===== config.mk =====
export PLATFORM = ihp-sg13g2
export DESIGN_NAME = parity_frame_rx
export DESIGN_NICKNAME = d
export VERILOG_FILES = /design/src/rtl/parity_pkg.sv /design/src/rtl/parity_calc.sv /design/src/rtl/parity_frame_rx.sv
export SDC_FILE = /design/constraint.sdc
export NUM_CORES = 1
export LEC_CHECK = 0
export ABC_AREA = 1
export BUFFER_PORTS_ARGS = -buffer_cell sg13g2_buf_2
export CORE_UTILIZATION = 40
export CTS_CLUSTER_DIAMETER = 100
export DETAILED_ROUTE_END_ITERATION = 8
export HOLD_SLACK_MARGIN = 0.1
export PLACE_DENSITY_LB_ADDON = 0.05
export SYNTH_ARGS = -nofsm -noshare
export SYNTH_HDL_FRONTEND = slang
export SYNTH_SLANG_ARGS = --single-unit
export TNS_END_PERCENT = 50

===== constraint.sdc =====
create_clock -name clk -period 3.2 [get_ports clk]
set_input_delay 0.64 -clock clk [delete_from_list [all_inputs] [get_ports clk]]
set_output_delay 0.64 -clock clk [all_outputs]
set_load 0.005 [all_outputs]

===== src/rtl/parity_pkg.sv =====
// parity_pkg: shared states and constants for the parity frame receiver and generator.
package parity_pkg;
    typedef enum logic [1:0] {IDLE, DATA, PARITY, STOP} state_t;
    localparam int PARITY_EVEN = 0;
    localparam int PARITY_ODD = 1;
    localparam int ERR_W = 8;
    localparam logic [ERR_W-1:0] ERR_MAX = ERR_W'(255);
endpackage


===== src/rtl/parity_calc.sv =====
// parity_calc: XOR reduction shared by both ends of the link so parity logic stays identical.
module parity_calc #(
    parameter int DATA_W = 4
) (
    input  logic [DATA_W-1:0] data,
    output logic              par
);
    assign par = ^data;
endmodule


===== src/rtl/parity_frame_rx.sv =====
// parity_frame_rx: deframes start/data/parity/stop from sdi, checks parity and framing,
// and keeps a saturating count of errored frames.
module parity_frame_rx
    import parity_pkg::*;
#(
    parameter int DATA_W = 4,
    parameter int ODD_PARITY = PARITY_EVEN
) (
    input  logic              clk,
    input  logic              rst,
    input  logic              bit_en,
    input  logic              sdi,
    output logic [DATA_W-1:0] data_out,
    output logic              valid,
    output logic              parity_err,
    output logic              frame_err,
    output logic              busy,
    output logic [ERR_W-1:0]  err_cnt
);
    localparam int IW = DATA_W > 1 ? $clog2(DATA_W) : 1;

    state_t            state, next;
    logic [IW-1:0]     idx;
    logic [DATA_W-1:0] sh;
    logic              run_par, mis, calc_par, last;

    assign last = idx == IW'(DATA_W - 1);
    assign busy = state != IDLE;

    always_comb begin
        next = state;
        if (bit_en)
            case (state)
                IDLE:    next = sdi ? IDLE : DATA;
                DATA:    next = last ? PARITY : DATA;
                PARITY:  next = STOP;
                default: next = IDLE;
            endcase
    end

    always_ff @(posedge clk or posedge rst)
        if (rst) state <= IDLE;
        else     state <= next;

    always_ff @(posedge clk or posedge rst)
        if (rst) begin
            idx        <= '0;
            sh         <= '0;
            run_par    <= 1'b0;
            mis        <= 1'b0;
            data_out   <= '0;
            valid      <= 1'b0;
            parity_err <= 1'b0;
            frame_err  <= 1'b0;
            err_cnt    <= '0;
        end else begin
            valid <= 1'b0;
            if (bit_en)
                case (state)
                    IDLE: begin
                        idx     <= '0;
                        run_par <= 1'b0;
                    end
                    DATA: begin
                        sh[idx] <= sdi;
                        run_par <= run_par ^ sdi;
                        if (!last) idx <= idx + 1'b1;
                    end
                    PARITY: mis <= run_par ^ sdi ^ 1'(ODD_PARITY);
                    default: begin
                        valid      <= 1'b1;
                        data_out   <= sh;
                        parity_err <= mis;
                        frame_err  <= !sdi;
                        if ((mis || !sdi) && err_cnt != ERR_MAX) err_cnt <= err_cnt + 1'b1;
                    end
                endcase
        end

    // The running parity must agree with a full reduction of the assembled word.
    parity_calc #(.DATA_W(DATA_W)) u_calc (.data(sh), .par(calc_par));

    always_ff @(posedge clk)
        if (!rst && state == STOP) assert (calc_par == run_par);
endmodule


Word-level counts from Yosys, hierarchy flattened

Index checks and enable logic that the tools add are counted.
Widths: inputs -> output; s select.

Input bits: 4
Register bits after elaboration: 25
Word-level logic and storage cells: 46

Reductions and logical operators: 14
Bitwise logic cells: 2
Add/sub/neg operators: 2
Equal/unequal tests: 5
Multiplexer cells: 11
Order comparisons: 2

Operators with widths:

| operator            | count |
|---|---|
| $add 8x1->8 const B | 1 |
| $ne 8x8->1 const B  | 1 |
| $reduce_and 2->1    | 4 |
| $pmux 2 s3          | 1 |
| $reduce_and 3->1    | 2 |
| $bwmux 4            | 1 |
| $eq 2x2->1 const B  | 2 |
| $mux 1              | 4 |
| $mux 2              | 2 |
| $pmux 2 s2          | 1 |
| $reduce_bool 2->1   | 2 |
| $lt 2x3->1 const B  | 1 |
| $reduce_or 3->1     | 1 |
| $add 2x1->2 const B | 1 |
| $demux 1 s2         | 1 |
| $eq 2x1->1 const B  | 1 |
| $ge 2x1->1 const B  | 1 |
| $logic_and 1x1->1   | 2 |
| $logic_not 2->1     | 1 |
| $ne 2x2->1 const B  | 1 |
| $pmux 1 s2          | 1 |
| $logic_not 1->1     | 1 |
| $logic_or 1x1->1    | 1 |
| $not 1->1           | 1 |
| $xor 1x1->1         | 1 |

Longest topological paths before layout

Gate-level depths: netlist of run 1.

Depth after elaboration: 5
Gate-level depth with buffers: 9
Gate-level depth less buffers: 9

Worst setup path after synthesis of run 1

No wires, ideal clock.

Path kind: input -> register
Start: in bit_en
End: reg err_cnt[0]
Path slack: 1.786 ns
Data arrival time: 1.294 ns
Library setup time: 0.120 ns
Cell stages on the path: 9
Path through: nand2_1 > inv_1 > nand2_2 > inv_4 > nand2_1 > nand2_2 > nand2_1 > nand3_1 > nand2_1

Longest elaborated chain between the ends: 1

RTL lines:

| what                              | RTL line              | RTL |
|---|---|---|
| start, declared                   | parity_frame_rx.sv:11 | `input logic bit_en,` |
| $reduce_and 3->1 (no source line) | n/a                   |  |
| end signal, assigned              | parity_frame_rx.sv:75 | `if ((mis \|\| !sdi) && err_cnt != ERR_MAX) err_cnt <= err_cnt + 1'b1;` |
| end, declared                     | parity_frame_rx.sv:18 | `output logic [ERR_W-1:0] err_cnt` |

No other way between the ends.
A chain may end at the register's enable or synchronous reset.

Worst setup path in the final report of run 1

Start: in bit_en
End: reg err_cnt[2]

Same word-level chain as after synthesis.

==> results of run 1 <==
-- layout make-up --
class / instances / share of cell area
Clock buffer: 5 / 0.0308
Clock inverter: 3 / 0.00693
Inverter: 17 / 0.0416
Multi-Input combinational cell: 77 / 0.316
Sequential cell: 25 / 0.520
Timing Repair Buffer: 23 / 0.0855
-- layout by cell type (no fill, tap or decap), drive strengths merged --
master | Yosys | routed
a21oi | 6 | 6
a22oi | 1 | 1
buf | 0 | 28
dfrbpq | 25 | 25
inv | 17 | 20
mux2 | 5 | 5
nand2 | 21 | 21
nand2b | 1 | 1
nand3 | 19 | 19
nand4 | 1 | 1
nor2 | 2 | 2
nor2b | 3 | 3
nor3 | 2 | 2
nor4 | 1 | 1
o21ai | 11 | 11
xnor2 | 2 | 2
xor2 | 2 | 2
-- final timing paths --
kind	from	to	slack, ns	depth (start not counted)
max in group asynchronous	rst	sh[0]	1.96	4
worst min-delay path	sh[3]	sh[3]	0.29	2
worst max register to register	state[0]	err_cnt[2]	1.96	10
worst max-delay path	bit_en	err_cnt[2]	1.67	11
min in group asynchronous	rst	valid	0.70	2
worst min register to register	sh[3]	sh[3]	0.29	2
-- per-layer routing --
metal,track usage,share of wire,up-vias
Metal1,-,-,482
Metal2,0.107,0.57,352
Metal3,0.0655,0.42,2
Metal4,0,0.0038,0
Metal5,0,0,-
-- worst max-delay path, cell delays in order --
cell and delay (ns):
buf_2 0.07, nand2_1 0.07, inv_1 0.06, nand2_2 0.13
inv_4 0.05, nand2_1 0.08, nand2_2 0.07, buf_1 0.13
nand2_1 0.16, nand3_1 0.08, nand2_1 0.05
-- per-stage QoR --
step	cell area (um^2)	util	hold WS (ns)	power (W)
finish	2360	0.484	0.292	0.000937
floorplan	2070	-	0.268	0.000741
global route	2360	0.484	0.318	0.000997
detailed placement	2270	0.466	0.283	0.000823
global placement	2270	0.466	0.280	0.000820
CTS	2360	0.484	0.298	0.000952
-- power breakdown --
group          switching (W)  internal, W
Combinational      0.0000933    0.0000929
Clock              0.0000656    0.0000605
Sequential         0.0000516     0.000573
-- cell usage after synthesis --
cell       n
a21oi_1    6
a22oi_1    1
dfrbpq_1  25
inv_1     16
inv_4      1
mux2_1     5
nand2_1   19
nand2_2    2
nand2b_1   1
nand3_1   19
nand4_1    1
nor2_1     2
nor2b_1    3
nor3_1     1
nor3_2     1
nor4_1     1
o21ai_1   11
xnor2_1    2
xor2_1     2
-- flip-flops by register name, indices dropped and copies added (netlist names) --
signal,count
data_out,4
frame_err,1
parity_err,1
state,2
sh,4
err_cnt,8
valid,1
mis,1
idx,2
run_par,1
-- cell families (layout without fill, tap and decap cells) --
logic type,count (synthesis),after routing
AOI/OAI and AO/OA,18,18
xor gates and xnor gates,4,4
buffers and inverters,17,48
DFF,25,25
muxes,5,5
and+or+nand+nor,50,50
==> results.md, run 1 <==
Final layout:
- The area growth from synthesis to layout is 14.0%.
- The storage element area is 1220 um^2.
- The fill cell instance count of the final layout is 297.
- The multi-input combinational cells in the finished layout cover a total of 744 um^2.
- The count of antenna diodes in the layout is 0.
- The count of cells in the finished layout, fillers not included, comes to 150.
- The number of nets in the layout is 153.
- The fraction of final layout cells sized beyond drive strength 1 is 0.187.

STA:
- The final critical-path setup slack is 1.67 ns.
- The slew at the pin with the worst max-slew slack is 0.285 ns.
- For the finished layout, the period the worst path requires is 1.53 ns.
- The final cycle utilization of the critical path is 0.478.
- The total negative slack for setup checks is 0 ns.
- Based on the critical path, the design can be clocked at up to 654 MHz.
- The number of max-fanout violations in the final report was 0.
- Setup repair after global routing left no endpoint under its margin.
- The final number of hold-violating endpoints is 0.
- The number of max-slew violations in the final report is 0.
- In this run the tightest slew margin relative to its limit is 0.886.
- The total of endpoints with negative setup slack in the final report is 0.
- The worst setup skew after layout is 0.00253 ns.

Floorplan:
- The die height is 107 um.
- For this configuration, the core starts out at a cell density of 0.425.
- The flow inserted 0 tap cells.
- The floorplan has 18 rows.
- 20 I/O pins were placed.
- The die covers 11400 um^2.
- The area of the core region is 4870 um^2.
- The die is 107 um wide.

Clock tree:
- The number of buffers inserted during clock tree synthesis is 5.
- After clock tree synthesis, the clock-pin slew on the worst setup and hold paths is 0.05 ns.
- The number of sinks on the clock net is 25.
- The number of buffers between clock root and the deepest sink is 2.
- The depth of the CTS H-tree is 2.
- The count of instances resized after the clock tree is built is 0.
- The master cell of the clock root buffer is buf_4.
- In this run the post-CTS setup repair buffer count came out at 0.
- After clock tree synthesis, the flow added hold-fix buffers numbering 0.
- The clock latency of the later-clocked register in the worst-skew pair is 0.19 ns.
- The CTS tree is built.

Pwr:
- The reported leakage power is 164 nW.
- The maximum VDD drop is 0.00180 V.
- The total power density per cell area is 398 nW/um^2.

Logic synthesis:
- The portion of synthesized area spent on multiplexers is 0.0439.
- Of the total synthesized cell area, the portion taken by XOR and XNOR cells is 0.0281.
- The cell count after synthesis came out at 119.
- The distinct cell type count after synthesis is 19.
- The proportion of synthesized chip area in sequential cells is 0.593.
- Of the post-synthesis cell area, the dominant cell type holds 0.593.
- The flip-flop and latch count after synthesis is 25.
- Summed over all instances, the cell type with the most area after synthesis is dfrbpq_1.
- The synthesized netlist net count is 123.
- The summed instance area of the synthesized netlist is 2070 um^2.
- After synthesis, the largest family of logic cells by area is simple AND/OR/NAND/NOR gates.
- In this run the mean area of a mapped cell was 17.4 um^2.
- The synthesized-area fraction occupied by ao, oa, aoi and oai cells is 0.0799.
- The simple-gate portion of the synthesized area is 0.208.
- After synthesis, the cell types taking the most area are dfrbpq_1 (59%), nand3_1 (8.3%), nand2_1 (6.7%).
- The number of warnings reported in the yosys synthesis log is 1.

Routing:
- The detail route stage leaves a number of antenna-violating nets equal to 0.
- The total length of routed wires is 3.12 mm.
- The average vias per placed instance is 5.57.
- The number of DRC violations after detailed-routing iteration 0 is 17.
- After detailed routing, the number of remaining DRC violations is 0.
- The total vias in the final route is 836.
- The first detailed-routing pass took 3 iterations.
- Wire segments on Metal4 add up to 12 um in the final route.
- After detailed routing, the average wire length per cell comes to 20.8 um.
- In the final routing, the length of wire on Metal2 measures 1.79 mm.
- The detailed-routed wire length on Metal3 is 1.32 mm.

Worst setup path:
- Data on the critical path is required at its endpoint by 3.28 ns.
- The element type at the critical path end is a register.
- The worst setup path is of the primary input to register kind.
- The maximum fanout along the worst path is 6.
- Data arrives at the worst endpoint at 1.61 ns.
- The worst setup path is launched from a primary input.

Placement:
- The pre-CTS setup slack is 1.48 ns.
- Counting tap cells, the placed design contains a total of 142 instances.
- At the end of routability-driven placement, the weighted congestion stood at 0.490.
- The count of input and output buffers is 19.
- The sum of net half-perimeters after detailed placement is 2.42 mm.

Global route:
- The global-route wire length before repair is 5.14 mm.
- The number of global-route vias before repair came to 855.
- The total congestion overflow is 0.
- Entering global routing, the biggest net connects 9 pins.
- The global-route usage over all layers is 0.0418.
- The initial antenna violation count is 0.

Job:
- Max-cap violations in this run came to 0.

Worst hold path:
- The worst hold path belongs to the class register to register.

Outcome:
- The run finished with clean final reports.
Power figures use the tool's default switching activity.
==> run 2, diff against run 1 <==
clock period = 1.35 ns   (was 3.2 ns; I/O delays follow)
==> run 2 against run 1 <==
- non-clock buffer count rose by 3
- power rose by 140%
- routed wire length rose by 2.9%
==> results.md, run 2 (same netlist as run 1, synthesis figures left out) <==
STA:
- After layout, the minimum clock period comes to 1.08 ns.
- Setup repair after global routing left no endpoint under its margin.
- Based on the critical path, the design can be clocked at up to 928 MHz.
- The total of endpoints with negative setup slack in the final report is 0 (unchanged).
- The number of max-fanout violations in the final report came to 0 (unchanged).
- The final critical-path setup slack was 0.272 ns (-1.40 ns).
- The slew at the pin with the worst max-slew slack was 0.230 ns (-0.0547 ns).
- The worst setup skew after layout is 0.00219 ns (-0.000340 ns).
- The tightest slew margin relative to the limit is 0.908 (+0.0218).
- The final number of hold-violating endpoints is 0 (unchanged).
- The number of max-slew violations in the final report came to 0 (unchanged).
- The worst hold slack is 0.290 ns (-0.00213 ns).
- The total negative slack for setup checks is 0 ns (unchanged).
- Of the available clock period, the critical path in the final layout requires 0.799.

Floorplan:
- The area of the core region is 4870 um^2 (unchanged).
- The horizontal extent of the die was 107 um (unchanged).
- The count of standard-cell rows is 18 (unchanged).
- The die height is 107 um (unchanged).
- The count of pins on the block boundary is 20 (unchanged).
- The initial core utilization is 0.425 (unchanged).
- The number of tapcells is 0 (unchanged).
- The die outline area is 11400 um^2 (unchanged).

Pwr:
- The reported leakage power is 162 nW (-1.2%).
- The maximum VDD drop came to 0.00682 V (+280%).
- The total power density per cell area was 939 nW/um^2 (+140%).

Final layout:
- Relative to the synthesized area, the layout overhead comes to 15.1%.
- The largest registers in the layout are err_cnt x8, data_out x4, sh x4.
- The register with the most flip-flops in the final layout is err_cnt.
- The count of antenna diodes in the layout was 0 (unchanged).
- The area of all placed cells without fillers is 2380 um^2 (+0.92%).
- The core utilization of the finished layout is 0.489 (+0.00447).
- Leaving out fill and tap cells, the most frequent cell in the layout is dfrbpq_1.
- The number of nets in the layout is 156 (+2.0%).
- The fraction of final layout cells sized beyond drive strength 1 is 0.183 (-0.00366).
- The number of flip-flops under the largest register name is 8 (unchanged).
- The top cell types in the final layout, fill and taps aside, are dfrbpq_1 (25), inv_1 (19), nand2_1 (19), nand3_1 (19), buf_2 (19).

Outcome:
- The flow ran to the end, and the final reports show no timing, DRC or antenna violations.

Routing:
- The post-detailed-route wirelength per cell is 21.0 um (+0.90%).
- The post-detailed-route DRC marker count was 0 (unchanged).
- The average vias per placed instance is 5.78 (+3.7%).
- The total vias in the final route is 884 (+5.7%).
- The remaining number of nets flagged by the antenna check after routing is 0 (unchanged).
- The number of DRC violations after detailed-routing iteration 0 is 35 (+18).
- The first-pass iteration count of the detailed router is 4 (+1).
- The total length of routed wires was 3.21 mm (+2.9%).

Job:
- The max capacitance violation total is 0 (unchanged).

Worst setup path:
- The origin of the worst setup path is err_cnt[0].
- The required time reported for the critical path endpoint came to 1.43 ns (-1.85 ns).
- In this run the critical register-to-register path is launched from err_cnt[0].
- The maximum fanout along the worst path came to 6 (unchanged).
- The worst endpoint data arrival time came to 1.15 ns (-0.46 ns).
- The critical path start-end classification is register to register.
- The cell that appears most often on the critical path is nand3_1.
- The element type at the critical path end is a register.
- Traced cell by cell, the critical path runs through nand3_1, nor3_2, nand3_1, nand2_1, nand3_1, nand2_1.
- The worst setup path is launched from a register.
- The delay of the slowest cell on the worst path is 0.25 ns (+0.09 ns).
- The number of buffer and inverter stages on the critical path is 0 (-4).
- Among all stages on the critical path, the largest delay is contributed by dfrbpq_1.
- On the critical path the largest part of the delay comes from simple AND/OR/NAND/NOR gates.

Placement:
- The count of input and output buffers is 19 (unchanged).
- The pre-CTS setup slack came to 0.217 ns (-1.26 ns).
- The placer congestion estimate was 0.491 (about the same).
- The sum of net half-perimeters after detailed placement was 2.52 mm (+4.0%).
- The placed cell area is 2290 um^2 (+0.96%).

Global route:
- The total congestion overflow is 0 (unchanged).
- The initial antenna violation count is 0 (unchanged).
- The maximum number of pins on one net before global-route repair came to 9 (unchanged).
- The global-route usage over all layers is 0.0439 (+0.00214).
- The global-route wire length before repair was 5.30 mm (+3.1%).
- The number of global-route vias before repair was 887 (+3.7%).

Clock tree:
- The master cell of the clock root buffer is buf_4.
- The buffers inserted during post-CTS setup optimization is 0 (unchanged).
- The clock latency of the later-clocked register in the worst-skew pair is 0.19 ns (about the same).
- The depth of the CTS H-tree was 2 (unchanged).
- TritonCTS built the clock tree.
- The number of buffers inserted during clock tree synthesis is 5 (unchanged).
- The number of buffers between clock root and the deepest sink is 2 (unchanged).
- The number of sinks on the clock net is 25 (unchanged).
- The clock transition at the register clock pins on the worst setup and hold paths after CTS is 0.05 ns (about the same).
- The count of instances resized after the clock tree is built came to 0 (unchanged).
- The total of hold buffers inserted after clock tree synthesis is 0 (unchanged).

Worst hold path:
- The startpoint identified for the worst hold timing path is bit_en.
- The min-delay analysis places its worst path in the category primary input to register.
## run 2: cell count changes in the layout (fill, tap and decap cells not counted), sizes merged
cell,before,now
buf,28,31
## run 2: worst paths after layout
path	endpoint	slack (ns)	depth (start not counted)
worst max register to register	err_cnt[2]	0.27	6
worst min register to register	sh[0]	0.29	2
max in group asynchronous	data_out[2]	0.71	3
worst max-delay path	err_cnt[2]	0.27	6
worst min-delay path	state[0]	0.29	3
min in group asynchronous	valid	0.34	2
## run 2: stage by stage
step	power, W	std cells
floorplan	0.00176	119
global route	0.00236	153
detailed placement	0.00195	145
finish	0.00223	153
CTS	0.00226	153
global placement	0.00195	145
## run 2: report_power, final
group	internal, W	switching [W]
clock	0.000144	0.000160
combinational	0.000222	0.000226
sequential	0.00136	0.000123
## run 2: worst min-delay path, delay by kind of cell
kind / cells / cell delay [ns]
buf+inv: 2 / 0.12
compound gates: 1 / 0.06
## run 2: routing by layer
layer	track usage	vias to the layer above	wire length, um
Metal2	0.110	394	1780
Metal4	0	0	9
Metal3	0.0704	6	1430
Metal5	0	-	0
Metal1	-	484	-
## run 2: area by class of cell
cell class / instances / area (um^2)
Inverter: 17 / 98.0
Sequential cell: 25 / 1220
Fill cell: 306 / 2490
Multi-Input combinational cell: 77 / 744
Clock inverter: 3 / 16.3
Clock buffer: 5 / 72.6
Timing Repair Buffer: 26 / 223
==> run 3, diff against run 2 <==
ABC_AREA = 0   (was 1)
clock period = 0.9 ns   (was 1.35 ns; I/O delays follow)
==> run 3 against run 2 <==
- the flow now finishes with violations (setup timing)
- worst hold slack worse by 0.0063 ns
- sequential share of layout area is 3.1 points lower
- clock skew is 0.0028 ns higher
==> results.md, run 3 <==
Outcome:
- The run finished, with violations left.
- The checks that failed: setup timing.

Floorplan:
- The initial core utilization is 0.425 (unchanged).
- The count of standard-cell rows is 18 (unchanged).
- The area of the core region is 4870 um^2 (unchanged).
- The die outline area came to 11400 um^2 (unchanged).
- The horizontal extent of the die is 107 um (unchanged).
- The count of pins on the block boundary was 20 (unchanged).
- The die height was 107 um (unchanged).
- The number of tapcells is 0 (unchanged).

Placement:
- The placer congestion estimate is 0.471 (-4.0%).
- The sum of net half-perimeters after detailed placement was 2.52 mm (about the same).
- The count of input and output buffers is 19 (unchanged).

Job:
- The max capacitance violation total is 0 (unchanged).

Routing:
- The post-detailed-route wirelength per cell was 21.3 um (+1.3%).
- The wire length on Metal4 is 10 um (+11%).
- The number of DRC violations after detailed-routing iteration 0 is 27 (-23%).
- The first-pass iteration count of the detailed router was 3 (-1).
- The post-detailed-route DRC marker count came to 0 (unchanged).
- The remaining number of nets flagged by the antenna check after routing is 0 (unchanged).
- The wire length on Metal2 is 1.73 mm (-2.6%).
- The total vias in the final route came to 843 (-4.6%).
- The total length of routed wires was 3.27 mm (+2.0%).
- The average vias per placed instance is 5.47 (-5.3%).
- The detailed-routed wire length on Metal3 is 1.54 mm (+7.7%).

Pwr:
- The portion of total power attributed to combinational logic is 0.241 (+0.040).
- The internal power contribution came to 0.00272 W (+58%).
- The switching power is 0.000753 W (+48%).
- The reported leakage power is 155 nW (-4.2%).
- The overall power of the completed layout is 0.00347 W (+55%).
- The switching power share of the total is 0.217 (-0.0110).
- The part of the total power dissipated in the clock network is 0.129 (-0.007).
- The share of total power in sequential cells is 0.629 (-0.034).
- The total power density per cell area is 1370 nW/um^2 (+46%).
- The maximum VDD drop is 0.00602 V (-12%).

Worst setup path:
- The critical path start-end classification is register to register.
- The delay of the slowest cell on the worst path was 0.19 ns (-0.06 ns).
- The required time reported for the critical path endpoint was 0.98 ns (-0.45 ns).
- The worst setup path is launched from a register.
- The signal on the critical path passes through nand4_1, buf_2, nor3_2, and3_1, mux2_1.
- The maximum fanout along the worst path is 2 (-4).
- The cell with the largest stage delay on the worst path is dfrbpq_1.
- The worst setup path is captured at a register.
- The worst endpoint data arrival time is 0.99 ns (-0.16 ns).

STA:
- The highest achievable clock rate is 1090 MHz (+18%).
- The final number of hold-violating endpoints is 0 (unchanged).
- The tightest slew margin relative to the limit is 0.918 (+0.0100).
- The number of max-slew violations in the final report is 0 (unchanged).
- The slew at the pin with the worst max-slew slack is 0.205 ns (-0.0251 ns).
- The final critical-path setup slack was -0.0165 ns (-0.288 ns).
- The final cycle utilization of the critical path is 1.02 (+0.220).
- The worst hold slack came to 0.284 ns (-0.00626 ns).
- The clock period minus final worst setup slack is 0.917 ns (-0.162 ns).
- The number of max-fanout violations in the final report came to 0 (unchanged).
- The total of endpoints with negative setup slack in the final report is 2 (+2).
- The worst setup skew after layout came to 0.00495 ns (+0.00276 ns).
- Setup repair after global routing could not meet its margin everywhere.

Logic synthesis:
- The synthesized netlist net count was 106 (-14%).
- The flip-flop and latch count after synthesis is 25 (unchanged).
- In the post-synthesis netlist, the cell with the most instances is dfrbpq_1.
- The area share of the largest cell type after synthesis was 0.593 (unchanged).
- In the post-synthesis netlist, the biggest area contributors are dfrbpq_1 (59%), mux2_1 (11%), o21ai_1 (4.0%).
- The gate count of the mapped netlist is 102 (-14%).
- The summed instance area of the synthesized netlist came to 2070 um^2 (unchanged).
- The largest area contributor in the netlist is dfrbpq_1.
- The distinct cell type count after synthesis is 24 (+5).
- The number of warnings reported in the yosys synthesis log was 1 (unchanged).
- The synthesized area divided by synthesized cell count is 20.3 um^2 (+17%).
- The proportion of synthesized chip area in sequential cells is 0.593 (unchanged).
- The predominant post-synthesis flop cell is dfrbpq_1.
- The commonest cells after synthesis are dfrbpq_1 (25), mux2_1 (12), nand2_1 (9), o21ai_1 (9), inv_1 (8).

Global route:
- The initial antenna violation count is 0 (unchanged).
- The global-route usage over all layers is 0.0435 (-0.000464).
- The total congestion overflow is 0 (unchanged).
- The number of global-route vias before repair is 890 (+0.34%).
- The global-route wire length before repair is 5.29 mm (-0.13%).
- The maximum number of pins on one net before global-route repair is 9 (unchanged).

Clock tree:
- The number of buffers inserted during clock tree synthesis is 5 (unchanged).
- The master cell of the clock root buffer is buf_4.
- The depth of the CTS H-tree is 2 (unchanged).
- The clock latency of the later-clocked register in the worst-skew pair came to 0.19 ns (about the same).
- The number of buffers between clock root and the deepest sink came to 2 (unchanged).
- The CTS tree is built.
- The clock transition at the register clock pins on the worst setup and hold paths after CTS is 0.05 ns (about the same).
- The number of sinks on the clock net is 25 (unchanged).

Worst hold path:
- The path category of the worst min-delay check is register to register.

Final layout:
- The fraction of final layout cells sized beyond drive strength 1 was 0.253 (+0.0702).
- The area growth from synthesis to layout is 22.7%.
- The number of flip-flops under the largest register name is 8 (unchanged).
- In the final layout, the registers with the most flip-flops are err_cnt x8, data_out x4, sh x4.
- Leaving out fill and tap cells, the most frequent cells in the layout are buf_2 (27), dfrbpq_1 (24), buf_1 (17).
- The count of antenna diodes in the layout is 0 (unchanged).
- The most common library cell in the layout ignoring fill and taps is buf_2.
- The number of nets in the layout was 157 (+0.64%).
- Counting flops per register, the top entry is err_cnt.
run 3: cell count changes in the layout (fill, tap and decap cells not counted), moves of 4 or more:
cell / before / now
buf_1: 7 / 17
buf_2: 19 / 27
inv_1: 19 / 11
mux2_1: 5 / 12
nand2_1: 19 / 9
nand2b_1: 1 / 5
nand3_1: 19 / 5
run 3: logic make-up after synthesis:
group                     Yosys count  synth area share
buffers and inverters              11            0.0509
muxes                              12             0.105
AOI/OAI and AO/OA                  16            0.0746
and+or+nand+nor                    36             0.162
xor gates and xnor gates            2            0.0140
DFF                                25             0.593
run 3: final cells by class:
class / instances / area (um^2)
fillers: 292 / 2330
repair buffers: 47 / 430
flip-flops and latches: 25 / 1230
inverters: 8 / 43.5
clock buffers: 5 / 72.6
clock inverters: 3 / 16.3
multi-input cells: 66 / 748
run 3: what timing repair did:
| action | 4_1_cts | 5_1_grt |
|---|---|---|
| endpoints found under the setup margin | 6 | 17 |
| pin swaps | 4 | 7 |
| hold buffers | 0 | 0 |
| gates resized for setup | 3 | 4 |
| endpoints found under the hold margin | 0 | 0 |
| setup buffers | 1 | 1 |
run 3: final timing paths:
check                      slack (ns)  cells past startpoint        from    endpoint
min reg2reg                      0.28                      2   frame_err   frame_err
max in group asynchronous        0.36                      3         rst   frame_err
min                              0.28                      2   frame_err   frame_err
min in group asynchronous        0.36                      2         rst       sh[1]
max reg2reg                     -0.02                      5  err_cnt[3]  err_cnt[6]
max                             -0.02                      5  err_cnt[3]  err_cnt[6]
run 3: critical path, delay by kind of cell, from the launching register on:
kind,cells,cell delay (ns)
DFF,1,0.19
and+or+nand+nor,3,0.35
muxes,1,0.16
buffers and inverters,1,0.11
run 3: per-layer routing:
layer   global-route usage  vias up  part of all wire
Metal3              0.0720        2              0.47
Metal1                   -      473                 -
Metal4                   0        0            0.0031
Metal2               0.106      368              0.53
Metal5                   0        -                 0
run 3: power groups by stage:
stage	combinational [W]	sequential (W)	clock, W
global route	0.000936	0.00222	0.000504
global placement	0.000773	0.00219	0
floorplan	0.000510	0.00219	0
CTS	0.000833	0.00218	0.000467
detailed placement	0.000780	0.00220	0
finish	0.000837	0.00218	0.000448
run 3: per-stage QoR:
step / std cells / setup WS (ns) / util / area (um^2) / setup TNS (ns)
2_1_floorplan: 102 / -0.0755 / - / 2070 / -0.112
3_3_place_gp: 144 / -0.0623 / 0.491 / 2390 / -0.389
3_5_place_dp: 144 / -0.0882 / 0.491 / 2390 / -0.543
4_1_cts: 153 / -0.0295 / 0.516 / 2510 / -0.0528
5_1_grt: 154 / -0.101 / 0.521 / 2540 / -0.373
6_report: 154 / -0.0165 / 0.521 / 2540 / -0.0252
